File: src/rtl/accel_spi_if.sv
// Pin bundle between the accelerometer SPI responder and its environment:
// SPI pins, sample input port and status outputs.
interface accel_spi_if;
  logic        CS;
  logic        SCLK;
  logic        DIN;
  logic        DO;
  logic        DO_OE;
  logic        SAMPLE_VALID;
  logic [15:0] OUT_X;
  logic [15:0] OUT_Y;
  logic [15:0] OUT_Z;
  logic        INT1;
  logic [7:0]  CTRL_REG1;
  logic        BUSY;

  modport slave (
    input  CS, SCLK, DIN, SAMPLE_VALID,
    input  OUT_X, OUT_Y, OUT_Z,
    output DO, DO_OE, INT1, CTRL_REG1, BUSY
  );

  modport master (
    output CS, SCLK, DIN, SAMPLE_VALID,
    output OUT_X, OUT_Y, OUT_Z,
    input  DO, DO_OE, INT1, CTRL_REG1, BUSY
  );
endinterface

File: src/rtl/accel_spi_responder.sv
// SPI mode-3 register responder for a 3-axis accelerometer, oversampled
// on SYS_CLK, with a one-entry sample buffer held off during transactions.
module accel_spi_responder #(
  parameter logic [7:0] WHO_AM_I_VAL = 8'h33,
  parameter logic [7:0] CTRL1_RST    = 8'h07
) (
  input logic        SYS_CLK,
  input logic        RESET_N,
  accel_spi_if.slave bus
);

  typedef enum logic [1:0] {IDLE, CMD, DATA} state_t;

  state_t state, nxt;

  logic [1:0] cs_s, sclk_s, din_s;
  logic       cs_d, sclk_d;
  logic       cs_q, cs_fall, sclk_rise, sclk_fall;

  logic [2:0] bit_cnt;
  logic [7:0] shift_in, shift_out, byte_in;
  logic [5:0] addr, addr_nxt;
  logic       rw, ms, do_r;
  logic [7:0] ctrl1;

  logic [15:0] x_r, y_r, z_r;
  logic [15:0] px, py, pz;
  logic        pend_v, busy, busy_d;
  logic        zda, zor;
  logic        byte_done, clr_evt;
  logic        live, from_pend;

  // CS sync resets low so a CS held low across reset never looks like a
  // fresh falling edge; the transaction restarts only on a real one.
  always_ff @(posedge SYS_CLK or negedge RESET_N) begin
    if (!RESET_N) begin
      cs_s   <= 2'b00;
      cs_d   <= 1'b0;
      sclk_s <= 2'b11;
      sclk_d <= 1'b1;
      din_s  <= 2'b00;
    end else begin
      cs_s   <= {cs_s[0], bus.CS};
      cs_d   <= cs_s[1];
      sclk_s <= {sclk_s[0], bus.SCLK};
      sclk_d <= sclk_s[1];
      din_s  <= {din_s[0], bus.DIN};
    end
  end

  assign cs_q      = cs_s[1];
  assign cs_fall   = cs_d & ~cs_q;
  assign sclk_rise = sclk_s[1] & ~sclk_d;
  assign sclk_fall = sclk_d & ~sclk_s[1];
  assign byte_in   = {shift_in[6:0], din_s[1]};
  assign addr_nxt  = ms ? addr + 6'd1 : addr;
  assign byte_done = sclk_rise && (bit_cnt == 3'd7) && !cs_q;

  always_ff @(posedge SYS_CLK or negedge RESET_N) begin
    if (!RESET_N) state <= IDLE;
    else          state <= nxt;
  end

  always_comb begin
    nxt = state;
    if (cs_q) begin
      nxt = IDLE;
    end else begin
      case (state)
        IDLE:    if (cs_fall) nxt = CMD;
        CMD:     if (byte_done) nxt = DATA;
        default: nxt = state;
      endcase
    end
  end

  function automatic logic [7:0] rd(input logic [5:0] a);
    case (a)
      6'h0F:   rd = WHO_AM_I_VAL;
      6'h20:   rd = ctrl1;
      6'h27:   rd = {zor, 3'b000, zda, 3'b000};
      6'h28:   rd = x_r[7:0];
      6'h29:   rd = x_r[15:8];
      6'h2A:   rd = y_r[7:0];
      6'h2B:   rd = y_r[15:8];
      6'h2C:   rd = z_r[7:0];
      6'h2D:   rd = z_r[15:8];
      default: rd = 8'h00;
    endcase
  endfunction

  always_ff @(posedge SYS_CLK or negedge RESET_N) begin
    if (!RESET_N) begin
      bit_cnt   <= 3'd0;
      shift_in  <= 8'h00;
      shift_out <= 8'h00;
      addr      <= 6'h00;
      rw        <= 1'b0;
      ms        <= 1'b0;
      do_r      <= 1'b0;
      ctrl1     <= CTRL1_RST;
    end else if (state == IDLE || cs_q) begin
      bit_cnt <= 3'd0;
      do_r    <= 1'b0;
    end else begin
      if (sclk_rise) begin
        shift_in <= byte_in;
        bit_cnt  <= bit_cnt + 3'd1;
        if (bit_cnt == 3'd7) begin
          if (state == CMD) begin
            rw        <= byte_in[7];
            ms        <= byte_in[6];
            addr      <= byte_in[5:0];
            shift_out <= rd(byte_in[5:0]);
          end else begin
            addr <= addr_nxt;
            if (rw) shift_out <= rd(addr_nxt);
            else if (addr == 6'h20) ctrl1 <= byte_in;
          end
        end
      end
      if (sclk_fall && state == DATA && rw) begin
        do_r      <= shift_out[7];
        shift_out <= {shift_out[6:0], 1'b0};
      end
    end
  end

  assign busy      = (state != IDLE);
  assign clr_evt   = byte_done && (state == DATA) && rw && (addr == 6'h2D);
  assign live      = bus.SAMPLE_VALID && !busy;
  assign from_pend = !live && busy_d && !busy && pend_v;

  // A live sample while idle always wins over a stale pending one.
  always_ff @(posedge SYS_CLK or negedge RESET_N) begin
    if (!RESET_N) begin
      x_r    <= 16'h0000;
      y_r    <= 16'h0000;
      z_r    <= 16'h0000;
      px     <= 16'h0000;
      py     <= 16'h0000;
      pz     <= 16'h0000;
      pend_v <= 1'b0;
      busy_d <= 1'b0;
      zda    <= 1'b0;
      zor    <= 1'b0;
    end else begin
      busy_d <= busy;
      if (bus.SAMPLE_VALID && busy) begin
        px     <= bus.OUT_X;
        py     <= bus.OUT_Y;
        pz     <= bus.OUT_Z;
        pend_v <= 1'b1;
      end else if (live || from_pend) begin
        pend_v <= 1'b0;
      end
      if (live) begin
        x_r <= bus.OUT_X;
        y_r <= bus.OUT_Y;
        z_r <= bus.OUT_Z;
      end else if (from_pend) begin
        x_r <= px;
        y_r <= py;
        z_r <= pz;
      end
      if (live || from_pend) begin
        zda <= 1'b1;
        zor <= zor | zda;
      end else if (clr_evt) begin
        zda <= 1'b0;
        zor <= 1'b0;
      end
    end
  end

  assign bus.DO        = do_r;
  assign bus.DO_OE     = busy;
  assign bus.BUSY      = busy;
  assign bus.INT1      = zda;
  assign bus.CTRL_REG1 = ctrl1;

endmodule

File: src/flat_wrapper.sv
// flat-port wrapper written by rule: the top's interface ports become plain ports
module accel_spi_responder_flat 
#(
  parameter logic [7:0] WHO_AM_I_VAL = 8'h33,
  parameter logic [7:0] CTRL1_RST    = 8'h07
)
  (SYS_CLK, RESET_N, bus_CS, bus_SCLK, bus_DIN, bus_SAMPLE_VALID, bus_OUT_X, bus_OUT_Y, bus_OUT_Z, bus_DO, bus_DO_OE, bus_INT1, bus_CTRL_REG1, bus_BUSY);
  accel_spi_if bus_i ();
  input logic SYS_CLK;
  input logic RESET_N;
  input wire logic [$bits(bus_i.CS)-1:0] bus_CS;
  input wire logic [$bits(bus_i.SCLK)-1:0] bus_SCLK;
  input wire logic [$bits(bus_i.DIN)-1:0] bus_DIN;
  input wire logic [$bits(bus_i.SAMPLE_VALID)-1:0] bus_SAMPLE_VALID;
  input wire logic [$bits(bus_i.OUT_X)-1:0] bus_OUT_X;
  input wire logic [$bits(bus_i.OUT_Y)-1:0] bus_OUT_Y;
  input wire logic [$bits(bus_i.OUT_Z)-1:0] bus_OUT_Z;
  output wire logic [$bits(bus_i.DO)-1:0] bus_DO;
  output wire logic [$bits(bus_i.DO_OE)-1:0] bus_DO_OE;
  output wire logic [$bits(bus_i.INT1)-1:0] bus_INT1;
  output wire logic [$bits(bus_i.CTRL_REG1)-1:0] bus_CTRL_REG1;
  output wire logic [$bits(bus_i.BUSY)-1:0] bus_BUSY;
  assign bus_i.CS = bus_CS;
  assign bus_i.SCLK = bus_SCLK;
  assign bus_i.DIN = bus_DIN;
  assign bus_i.SAMPLE_VALID = bus_SAMPLE_VALID;
  assign bus_i.OUT_X = bus_OUT_X;
  assign bus_i.OUT_Y = bus_OUT_Y;
  assign bus_i.OUT_Z = bus_OUT_Z;
  assign bus_DO = bus_i.DO;
  assign bus_DO_OE = bus_i.DO_OE;
  assign bus_INT1 = bus_i.INT1;
  assign bus_CTRL_REG1 = bus_i.CTRL_REG1;
  assign bus_BUSY = bus_i.BUSY;
  accel_spi_responder #(.WHO_AM_I_VAL(WHO_AM_I_VAL), .CTRL1_RST(CTRL1_RST)) u_core (.SYS_CLK(SYS_CLK), .RESET_N(RESET_N), .bus(bus_i));
endmodule
File: config.mk
export PLATFORM = asap7
export DESIGN_NAME = accel_spi_responder_flat
export DESIGN_NICKNAME = d
export VERILOG_FILES = /design/src/rtl/accel_spi_if.sv /design/src/rtl/accel_spi_responder.sv /design/src/flat_wrapper.sv
export SDC_FILE = /design/constraint.sdc
export NUM_CORES = 1
export LEC_CHECK = 0
export BUFFER_PORTS_ARGS = -buffer_cell BUFx2_ASAP7_75t_R
export CAP_MARGIN = 5
export CORE_ASPECT_RATIO = 0.6
export CORE_MARGIN = 2.5
export CORE_UTILIZATION = 60
export CORNER = TC
export CTS_BUF_LIST = BUFx16f_ASAP7_75t_R
export CTS_CLUSTER_DIAMETER = 30
export DETAILED_ROUTE_END_ITERATION = 16
export PLACE_DENSITY = 0.81
export SETUP_SLACK_MARGIN = 40.0
export SYNTH_ARGS = -nofsm -noshare
export SYNTH_HDL_FRONTEND = slang
export SYNTH_SLANG_ARGS = --single-unit
File: constraint.sdc
# times in ps, capacitances in fF
create_clock -name SYS_CLK -period 513 [get_ports SYS_CLK]
set_clock_uncertainty 5 [all_clocks]
set_input_delay 25.65 -clock SYS_CLK [delete_from_list [all_inputs] [get_ports SYS_CLK]]
set_output_delay 25.65 -clock SYS_CLK [all_outputs]
set_load 10 [all_outputs]
Word level (Yosys, flattened, before mapping)
Index checks and enable logic that the tools add are counted.
- bits in registers: 145
- bits of input ports: 54
- reduce and logical (&&, ||, !) cells: 34
- add/sub/neg operators: 2
- bitwise logic cells: 10
- multiplexer cells: 28
- eq/ne operators: 25
- operators with widths (operator ; number):
    $pmux 8 s9 ; 2
    $eq 6x6->1 const B ; 18
    $mux 16 ; 6
    $mux 8 ; 5
    $reduce_bool 2->1 ; 8
    $eq 6x4->1 const B ; 2
    $logic_and 1x1->1 ; 12
    $mux 6 ; 2
    $reduce_and 4->1 ; 2
    $mux 1 ; 7
    $add 6x1->6 const B ; 1
    $mux 2 ; 3
    $mux 3 ; 2
    $ne 3x1->1 const B ; 2
    $not 1->1 ; 6
    $reduce_and 3->1 ; 2
    $reduce_and 6->1 ; 1
    $reduce_bool 3->1 ; 2
    $pmux 2 s2 ; 1
    $add 3x1->3 const B ; 1
    $and 1x1->1 ; 3
    $eq 3x3->1 const B ; 1
    $logic_not 1->1 ; 3
    $eq 2x1->1 const B ; 1
    5 further kinds ; 6

Depth between registers and ports, before layout
Gate-level depths: netlist of run 1.
- depth in word-level cells: 10
- gate-level depth with buffers: 9
- depth with buffers taken out: 6

Worst setup path before layout of run 1
No wires, ideal clock.
- path kind: register to register
- from: reg u_core.state[0]
- to: reg u_core.ctrl1[5] (netlist: u_core.bus.CTRL_REG1[5])
- slack: 116.5 ps
- clock period less this slack: 396.5 ps
- arrival time: 372.7 ps
- cell stages (with the launch flop): 9
- cell sequence: DFFASRHQNx1 NAND2x1 AND2x2 NAND2x1 OR4x1 BUFx2 BUFx2 NAND2x1 OA21x2
- cells in the longest elaborated chain, start to end: 4
- elaborated cells on any way between the ends: 6
- those cells by class: eq/ne (1); bitwise (2); reduce/logical (3)
- RTL lines (item ; RTL line ; text):
    from (decl) ; accel_spi_responder.sv:14 ; state_t state, nxt;
    from (signal assigned) ; accel_spi_responder.sv:61 ; else state <= nxt;
    $logic_not 2->1 ; accel_spi_responder.sv:102 ; end else if (state == IDLE || cs_q) begin
    $logic_or 1x1->1 ; accel_spi_responder.sv:102 ;
    $not 1->1 (no source line) ; n/a ;
    $reduce_and 6->1 (no source line) (*) ; n/a ;
    to (signal assigned) ; accel_spi_responder.sv:118 ; else if (addr == 6'h20) ctrl1 <= byte_in;
    to (decl) ; accel_spi_responder.sv:24 ; logic [7:0] ctrl1;
Mark *: on every way between the ends. The rest lies on a longest branch, timed or not.
A chain may end at the register's enable or synchronous reset.

Worst setup path after layout of run 1
- from: reg u_core.state[1]
- to: reg u_core.ctrl1[4] (netlist: u_core.bus.CTRL_REG1[4])
The elaborated chain is that of the path after synthesis.

==> results of run 1 <==
[worst paths after layout]
kind                                                 to  slack, ps  cells past startpoint            start
worst max-delay path            u_core.bus.CTRL_REG1[4]         88                      6  u_core.state[1]
max in group asynchronous                  u_core.pz[8]        339                      3          RESET_N
min in group SYS_CLK                      u_core.x_r[2]          2                      3     bus_OUT_X[2]
worst max register to register  u_core.bus.CTRL_REG1[4]         88                      6  u_core.state[1]
worst min-delay path                       u_core.px[9]          1                      2          RESET_N
worst min register to register          u_core.din_s[1]         39                      1  u_core.din_s[0]
[registers in the layout, summed over array words and instances, names as in the netlist, 2 cells and up]
name                  flops
u_core.din_s              2
u_core.pz                16
u_core.z_r               16
u_core.addr               6
u_core.bus.CTRL_REG1      8
u_core.y_r               16
u_core.x_r               16
u_core.state              2
u_core.py                16
u_core.sclk_s             2
u_core.shift_out          8
u_core.bit_cnt            3
u_core.cs_s               2
u_core.px                16
u_core.shift_in           7
[per-layer routing]
layer	up-vias	track usage, %	routed length (um)
M5	6	2.24	90
M6	0	0	2
M1	3159	-	-
M3	979	17.5	1300
M2	4914	23.9	965
M7	-	0	0
M4	93	4.86	576
[power by group through the flow]
stage	Sequential, mW	Combinational, mW	Clock (mW)
global placement	0.370	0.143	0
global route	0.371	0.171	0.406
finish	0.370	0.163	0.393
CTS	0.368	0.160	0.394
floorplan	0.355	0.124	0
detailed placement	0.372	0.146	0
[logic make-up after synthesis]
family | after synthesis | share of synthesized area [%]
other cells | 1 | 0.0385
flops | 145 | 48.4
xor+xnor | 3 | 0.424
buf+inv | 122 | 6.26
simple gates | 201 | 16.7
compound gates | 287 | 28.1
[cell type report]
| class | instances | share of cell area, % |
|---|---|---|
| flip-flops and latches | 145 | 39.6 |
| multi-input cells | 491 | 37.0 |
| repair buffers | 183 | 10.0 |
| tie cells | 145 | 4.57 |
| clock buffers | 17 | 3.93 |
| inverters | 72 | 2.27 |
| well taps | 76 | 1.60 |
| clock inverters | 15 | 0.977 |
[synth_stat cells, drive strengths merged (3+ instances only)]
library cell	n
AND2	19
AND3	27
AND4	3
AND5	6
AO21	111
AO221	4
AO32	12
AOI21	3
BUF	50
DFFASRHQN	145
INV	72
NAND2	32
NAND3	8
NOR2	51
OA21	41
OA211	24
OA22	15
OAI21	22
OAI22	53
OR2	16
OR3	11
OR4	20
OR5	7
==> flow_metrics.py, run 1 <==
metrics = {
    "route": {
        "routed-via-count": 9151,
        "first_pass_detailed_route_iteration_total": 4,
        "iteration_0_drc_markers": 408,
        "vias_per_cell": 8.00,
        "wire_per_inst_um": 2.56,
        "drc_errors": 0,
        "drtAntennaViolNets": 0,
        "drt_wl_total_um": 2930,
    },
    "timing": {
        "hold_ws_ps": 1.14,
        "timing.final.setup_violations": 0,
        "max_slew_margin_pct": 22.2,
        "timing_max_transition_violations_final": 0,
        "final_period_minus_worst_setup_slack_ps": 425,
        "setup_repair_after_global_routing_missed_its_margin": "no",
        "totalNegativeSetupSlack_ps": 0,
        "post-route-period-util_pct": 82.9,
        "layout_setup_ws_ps": 87.9,
        "final-hold-violation-count": 0,
        "maxClockFrequency_ghz": 2.35,
        "max_slew.worst_pin.slew_ps": 249,
    },
    "global_routing": {
        "first_global_vias": 8112,
        "grt_first_pass_wirelength_um": 4470,
        "global_route.overflow_total": 0,
        "track_usage_pct": 9.82,
        "grt_max_degree": 81,
    },
    "synth": {
        "synthDominantAreaCellType": "DFFASRHQNx1_ASAP7_75t_R",
        "top_cells_by_area_synth": "DFFASRHQNx1_ASAP7_75t_R, AO21x1_ASAP7_75t_R, OAI22x1_ASAP7_75t_R, NOR2x1_ASAP7_75t_R, OA21x2_ASAP7_75t_R",
        "synth_warnings": 1,
        "top_reg_cell_synth": "DFFASRHQNx1_ASAP7_75t_R",
        "synthCells": 759,
        "synth_cell_type_count": 32,
        "netlist_area_um2": 113,
        "synth-seq-area-share_pct": 48.4,
        "synth.avg_cell_area_um2": 0.150,
        "synth_seq_cells": 145,
        "synth_top_area_share_pct": 48.4,
        "async_reset_ff_share_pct": 100,
    },
    "flow_run": {
        "drv.max_cap_violation_count": 0,
    },
    "power": {
        "total_power_mw": 0.926,
        "power.share.sequential_pct": 39.9,
        "power_frac_comb_pct": 17.6,
        "net-switching-power_mw": 0.297,
        "clkPwrFrac_pct": 42.5,
        "p_int_mw": 0.629,
        "ir_drop_v": 0.00318,
        "power.switching_fraction_pct": 32.1,
        "cellPowerDensity_nw_per_um2": 6680,
        "total_leakage_power_nw": 98.8,
    },
    "setup_path": {
        "crit_path_end_kind": "register",
        "critical_path.startpoint_type": "register",
        "cp.required_ps": 546,
        "cp_num_buf_inv": 0,
        "crit_fanout": 16,
        "crit_arrival_ps": 458,
        "worst_path_max_delay_cell": "DFFASRHQNx1_ASAP7_75t_R",
        "cp_cell_sequence": "NAND2x1 -> AND2x2 -> NAND2x1 -> OR4x1 -> NAND2x1 -> OA21x2",
        "cp_common_cell": "NAND2x1_ASAP7_75t_R",
        "worst_path_largest_cell_delay_ps": 94,
        "critPathTopFamily": "simple AND/OR/NAND/NOR gates",
        "timing.setup.critical_path_class": "reg2reg",
    },
    "clock_network": {
        "cts_hold_repair.buffers": 106,
        "cts_made_buffers": 17,
        "cts.path.max_buffers": 2,
        "cts_tree": "done",
        "clock-sinks": 145,
        "ctsHtreeMaxLevel": 4,
        "clk_pin_slew_ps": 12,
        "post-cts-setup-buffer-count": 0,
        "cts-resized-gates": 0,
        "clockRootBuffer": "BUFx16f_ASAP7_75t_R",
        "insertion_delay_ps": 61,
    },
    "layout": {
        "multi_input_area_um2": 51.4,
        "mostFrequentLayoutCell": "BUFx2_ASAP7_75t_R",
        "stdcell_area_um2": 139,
        "layoutNonFillerInstCount": 1144,
        "final_cell_mix": "BUFx2_ASAP7_75t_R, DFFASRHQNx1_ASAP7_75t_R, TIEHIx1_ASAP7_75t_R",
        "final_core_util_pct": 76.3,
        "final-seq-area_um2": 55.0,
        "diode_count": 0,
        "layout.nets": 1109,
        "area_growth_syn_to_layout_pct": 22.3,
        "num-fill-cells": 831,
        "fraction_of_layout_cells_with_a_size_suffix_above_1_pct": 31.3,
    },
    "placement": {
        "hpwlAfterDp_um": 2100,
        "place.gp.congestion": 0.628,
        "numPlacedInstances": 1005,
        "place_worst_setup_slack_ps": 106,
        "port-buffer-count": 65,
        "placed_cell_area_um2": 124,
    },
    "die": {
        "die_span_in_x_um": 22.8,
        "pin_count": 66,
        "coreArea_um2": 182,
        "starting_density_of_the_core_pct": 62.4,
        "die_h_um": 15.7,
        "die_area_um2": 356,
        "core.rowCount": 38,
    },
    "run_status": {
        "run_status": "completed",
    },
    "worst_hold_path": {
        "min-delay-path-class": "in2async",
    },
}
(Power assumes the default switching activity.)
==> run 2: changes to the inputs <==
- CORE_UTILIZATION: 60 -> 55
- PLACE_DENSITY: 0.81 -> 0.79
- clock period: 513 -> 350 ps (I/O delays scaled with it)
==> run 2 against run 1 <==
Routed wire length grew 3.8%. Power up 51%. Highest routed layer unchanged. Sequential power rose by 44%.
==> flow_metrics.py, run 2 (synthesis results as in run 1) <==
metrics = {
    "run_status": {
        "run_status": "completed",
    },
    "die": {
        "core.rowCount": 40,
        "die_h_um": 16.1,
        "die_area_um2": 380,
        "coreArea_um2": 199,
        "starting_density_of_the_core_pct": 56.9,
        "die_span_in_x_um": 23.5,
        "pin_count": 66,
    },
    "layout": {
        "area_growth_syn_to_layout_pct": 29.4,
        "fraction_of_layout_cells_with_a_size_suffix_above_1_pct": 36.6,
        "final_core_util_pct": 73.6,
        "final_cell_mix": "BUFx2_ASAP7_75t_R, DFFASRHQNx1_ASAP7_75t_R, TIEHIx1_ASAP7_75t_R",
        "diode_count": 0,
        "num-fill-cells": 942,
        "layout.nets": 1174,
        "layoutNonFillerInstCount": 1213,
        "mostFrequentLayoutCell": "BUFx2_ASAP7_75t_R",
        "stdcell_area_um2": 147,
    },
    "timing": {
        "post-route-period-util_pct": 95.7,
        "setup_repair_after_global_routing_missed_its_margin": "yes",
        "max_slew.worst_pin.slew_ps": 166,
        "max_slew_margin_pct": 48.0,
        "final_period_minus_worst_setup_slack_ps": 335,
        "timing_max_transition_violations_final": 0,
        "final-hold-violation-count": 0,
        "maxClockFrequency_ghz": 2.98,
        "timing.final.setup_violations": 0,
        "totalNegativeSetupSlack_ps": 0,
    },
    "setup_path": {
        "timing.setup.critical_path_class": "reg2reg",
        "critical_path.startpoint_type": "register",
        "crit_path_end_kind": "register",
        "cp.required_ps": 397,
        "crit_arrival_ps": 382,
        "crit_fanout": 6,
    },
    "placement": {
        "place.gp.congestion": 0.659,
        "numPlacedInstances": 1042,
        "port-buffer-count": 65,
        "hpwlAfterDp_um": 2130,
        "placed_cell_area_um2": 128,
    },
    "route": {
        "wire_per_inst_um": 2.51,
        "drc_errors": 0,
        "drtAntennaViolNets": 0,
        "first_pass_detailed_route_iteration_total": 4,
        "iteration_0_drc_markers": 336,
        "vias_per_cell": 7.73,
        "drt_wl_total_um": 3050,
        "routed-via-count": 9379,
    },
    "power": {
        "cellPowerDensity_nw_per_um2": 9530,
        "total_leakage_power_nw": 114,
        "ir_drop_v": 0.00498,
        "total_power_mw": 1.40,
    },
    "clock_network": {
        "clockRootBuffer": "BUFx16f_ASAP7_75t_R",
        "cts_made_buffers": 17,
        "insertion_delay_ps": 63,
        "cts.path.max_buffers": 2,
        "clock-sinks": 145,
        "clk_pin_slew_ps": 12,
        "cts_tree": "done",
        "ctsHtreeMaxLevel": 4,
    },
    "global_routing": {
        "first_global_vias": 8109,
        "track_usage_pct": 9.39,
        "global_route.overflow_total": 0,
        "grt_first_pass_wirelength_um": 4540,
        "grt_max_degree": 61,
    },
    "worst_hold_path": {
        "min-delay-path-class": "in2reg",
    },
    "flow_run": {
        "drv.max_cap_violation_count": 0,
    },
}
-- run 2: cell count changes in the layout (fill, tap and decap cells not counted), sizes merged --
cell	before	now
BUF	200	263
CKINVDC	1	2
INV	86	85
OA21	41	42
OA211	24	25
-- run 2: final timing paths --
path                                startpoint                       to  slack (ps)  cells after the start
worst max-delay path            u_core.addr[0]      u_core.shift_out[1]          15                      7
worst min-delay path                    bus_CS           u_core.cs_s[0]           4                      4
worst max register to register  u_core.addr[0]      u_core.shift_out[1]          15                      7
worst min register to register  u_core.cs_s[0]           u_core.cs_s[1]          41                      1
max in group asynchronous              RESET_N  u_core.bus.CTRL_REG1[4]         209                      5
min in group asynchronous              RESET_N             u_core.px[2]          10                      4
-- run 2: what timing repair did --
item / 4_1_cts / 5_1_grt
setup endpoints to repair: 17 / 65
setup buffers: 15 / 9
cloned: 2 / 1
hold buffers: 112 / 0
pin swaps: 22 / 8
endpoints found under the hold margin: 152 / 0
resized for setup: 14 / 3
-- run 2: per-layer routing --
metal	part of all wire, %	wire (um)	GRT usage (%)
M7	0	0	0
M6	0.26	8	0
M5	2.7	83	2.08
M4	19	592	5.50
M3	44	1360	16.7
M2	33	1010	22.0
-- run 2: cell type report --
cell class / instances / area (um2) / share of cell area [%]
clock buffer: 17 / 5.45 / 3.71
clock inverter: 15 / 1.79 / 1.22
inverter: 72 / 3.16 / 2.15
multi-input combinational: 493 / 52.5 / 35.7
sequential: 145 / 55.0 / 37.4
tap: 80 / 2.33 / 1.59
tie: 145 / 6.34 / 4.32
timing repair buffer: 246 / 20.3 / 13.8
-- run 2: where the power goes --
group	switching (mW)	total (mW)	internal [mW]
Combinational	0.137	0.268	0.130
Sequential	0.0751	0.533	0.458
Clock	0.245	0.598	0.353
Total	0.457	1.40	0.942
-- run 2: worst max-delay path: stages, from the launching register on --
cell	delay (ps)
DFFASRHQNx1_ASAP7_75t_R	63
BUFx3_ASAP7_75t_R	27
XNOR2x2_ASAP7_75t_R	39
OA211x2_ASAP7_75t_R	45
OA211x2_ASAP7_75t_R	35
OR5x1_ASAP7_75t_R	49
AO221x1_ASAP7_75t_R	32
AO32x1_ASAP7_75t_R	30
-- run 2: stage by stage --
| step | worst slack (ps) | hold slack [ps] |
|---|---|---|
| 5_1_grt | 11.5 | 1.82 |
| 6_report | 14.9 | 3.79 |
| 3_5_place_dp | 10.1 | 18.0 |
| 4_1_cts | 22.0 | 0.813 |
| 3_3_place_gp | 16.5 | 17.9 |
| 2_1_floorplan | 7.68 | -14.2 |
==> run 3: changes to the inputs <==
- ABC_AREA: not set -> 1
- PLACE_DENSITY: 0.79 -> 0.78
==> run 3 against run 2 <==
Routed wire length is 2.3% lower. Sequential share of layout area is 0.71 points lower. Critical path depth is 2 higher. Global-route usage is 0.51 points lower. Die area is 4.1% higher. Sequential cell count stayed put. Core utilization is 2.5 points lower. Critical endpoint is now u_core.shift_out[7].
==> flow_metrics.py, run 3 <==
metrics = {
    "setup_path": {
        "critPathTopFamily": "simple AND/OR/NAND/NOR gates",
        "cp_num_buf_inv": 1,
        "crit_path_end_kind": "register",
        "cp_cell_sequence": "INVx1 -> OR3x1 -> NOR3x2 -> NAND2x1 -> NAND2x1 -> NOR3x1 -> AOI21x1 -> OAI21x1 -> AOI21x1",
        "worst_path_largest_cell_delay_ps": 72,
        "cp.required_ps": 384,
        "r2r_slack_ps": 23,
        "crit_fanout": 8,
        "worst_path_max_delay_cell": "DFFASRHQNx1_ASAP7_75t_R",
        "critical_path.startpoint_type": "register",
        "timing.setup.critical_path_class": "reg2reg",
        "crit_arrival_ps": 361,
    },
    "layout": {
        "area_growth_syn_to_layout_pct": 24.9,
        "layout.nets": 1224,
        "final_cell_mix": "DFFASRHQNx1_ASAP7_75t_R, TIEHIx1_ASAP7_75t_R, INVx1_ASAP7_75t_R",
        "diode_count": 0,
        "fraction_of_layout_cells_with_a_size_suffix_above_1_pct": 27.3,
    },
    "synth": {
        "synth.avg_cell_area_um2": 0.140,
        "synth_top_area_share_pct": 45.9,
        "netlist_area_um2": 120,
        "most_frequent_cells_after_synthesis": "DFFASRHQNx1_ASAP7_75t_R, INVx1_ASAP7_75t_R, AND3x1_ASAP7_75t_R, AO21x1_ASAP7_75t_R, NAND2x1_ASAP7_75t_R",
        "async_reset_ff_share_pct": 100,
        "top_reg_cell_synth": "DFFASRHQNx1_ASAP7_75t_R",
        "synth-seq-area-share_pct": 45.9,
        "top_cells_by_area_synth": "DFFASRHQNx1_ASAP7_75t_R, AND3x1_ASAP7_75t_R, AO221x1_ASAP7_75t_R, AO21x1_ASAP7_75t_R, INVx1_ASAP7_75t_R",
        "synth_cell_type_count": 37,
        "synthDominantAreaCellType": "DFFASRHQNx1_ASAP7_75t_R",
        "synth_warnings": 1,
        "synthCells": 857,
        "synth_seq_cells": 145,
    },
    "global_routing": {
        "grt_max_degree": 98,
        "grt_first_pass_wirelength_um": 4470,
        "global_route.usage.m4_pct": 4.03,
        "gr-usage-m2_pct": 21.9,
        "first_global_vias": 8025,
        "grt.m3_usage_pct": 15.8,
        "track_usage_pct": 8.88,
        "grt-busiest-layer": "M2",
        "global_route.overflow_total": 0,
    },
    "placement": {
        "port-buffer-count": 65,
        "hpwlAfterDp_um": 2140,
        "place.gp.congestion": 0.635,
    },
    "run_status": {
        "run_status": "completed",
    },
    "die": {
        "pin_count": 66,
        "die_h_um": 16.4,
        "starting_density_of_the_core_pct": 57.0,
        "die_span_in_x_um": 24.1,
        "core.rowCount": 41,
        "die_area_um2": 395,
        "coreArea_um2": 210,
    },
    "route": {
        "drt_wl_total_um": 2980,
        "first_pass_detailed_route_iteration_total": 4,
        "wire_per_inst_um": 2.35,
        "routed-via-count": 9473,
        "vias_per_cell": 7.49,
        "iteration_0_drc_markers": 313,
        "drc_errors": 0,
        "drtAntennaViolNets": 0,
    },
    "power": {
        "cellPowerDensity_nw_per_um2": 9500,
        "total_power_mw": 1.42,
        "total_leakage_power_nw": 113,
        "ir_drop_v": 0.00574,
    },
    "clock_network": {
        "insertion_delay_ps": 62,
        "cts_made_buffers": 17,
        "cts_tree": "done",
        "ctsHtreeMaxLevel": 4,
        "clockRootBuffer": "BUFx16f_ASAP7_75t_R",
        "clock-sinks": 145,
        "cts.path.max_buffers": 2,
        "clk_pin_slew_ps": 13,
    },
    "timing": {
        "timing.final.setup_violations": 0,
        "max_slew.worst_pin.slew_ps": 153,
        "timing_max_transition_violations_final": 0,
        "final-hold-violation-count": 0,
        "maxClockFrequency_ghz": 3.06,
        "post-route-period-util_pct": 93.5,
        "setup_repair_after_global_routing_missed_its_margin": "yes",
        "final_period_minus_worst_setup_slack_ps": 327,
        "totalNegativeSetupSlack_ps": 0,
        "max_slew_margin_pct": 52.3,
    },
    "worst_hold_path": {
        "min-delay-path-class": "in2reg",
    },
    "flow_run": {
        "drv.max_cap_violation_count": 0,
    },
}
run 3: changes by cell type after synthesis, sizes merged, moves of 23 or more:
cell,delta
AND3,+83
INV,+81
OAI22,-52
AO221,+45
AO21,-34
NAND2,+34
AOI21,+24
AOI22,+24
OA211,-23
run 3: kinds of logic after synthesis:
group	Yosys count	share of synthesized area (%)
XOR/XNOR	5	0.669
AO/OA/AOI/OAI	226	21.9
buffers and inverters	201	8.96
other	1	0.0365
AND/OR/NAND/NOR	279	22.6
flip-flops	145	45.9
run 3: per-layer routing:
| layer | share of wire [%] | vias up | wire [um] |
|---|---|---|---|
| M7 | 0 | - | 0 |
| M6 | 0 | 0 | 0 |
| M5 | 2.6 | 2 | 77 |
| M4 | 18 | 75 | 546 |
| M3 | 45 | 927 | 1330 |
| M2 | 34 | 5096 | 1020 |
| M1 | - | 3373 | - |
run 3: worst reg2reg max path, delay by kind of cell (launching register included):
family | cells | stage delay (ps)
flops | 1 | 72
compound gates | 3 | 48
simple gates | 5 | 153
buf+inv | 1 | 27
run 3: worst paths after layout:
path | startpoint | end | depth (start not counted)
worst max-delay path | u_core.shift_in[3] | u_core.shift_out[7] | 9
worst min-delay path | bus_CS | u_core.cs_s[0] | 4
worst max register to register | u_core.shift_in[3] | u_core.shift_out[7] | 9
worst min register to register | u_core.cs_s[0] | u_core.cs_s[1] | 1
max in group asynchronous | RESET_N | u_core.bus.CTRL_REG1[0] | 4
min in group asynchronous | RESET_N | u_core.addr[5] | 4
run 3: layout make-up:
class / instances / area (um2)
tie cells: 145 / 6.34
fillers: 1083 / 60.7
flip-flops and latches: 145 / 55.0
repair buffers: 197 / 16.3
clock inverters: 15 / 1.78
clock buffers: 17 / 5.45
well taps: 82 / 2.39
inverters: 153 / 6.98
multi-input cells: 511 / 55.5
run 3: repair_timing:
item,in CTS,in global routing
hold buffers,71,0
resized for setup,15,18
setup buffers,17,12
hold endpoints to repair,123,0
pin swaps,14,17
endpoints found under the setup margin,19,18
cloned,1,1
run 3: power breakdown:
part	switching (mW)	internal, mW	total, mW
clock	0.242	0.353	0.596
combinational	0.190	0.120	0.311
sequential	0.0319	0.484	0.515
total	0.465	0.957	1.42
run 3: stage by stage:
stage	worst slack (ps)	util, %	hold WS (ps)	instances	cell area, um2
after floorplan	15.2	-	-14.2	1001	127
after global placement	17.1	63.1	18.0	1131	133
after detailed placement	10.9	63.1	18.0	1131	133
after CTS	24.8	70.1	0.238	1252	147
after global routing	16.5	71.1	0.947	1265	150
final	22.7	71.1	3.50	1265	150
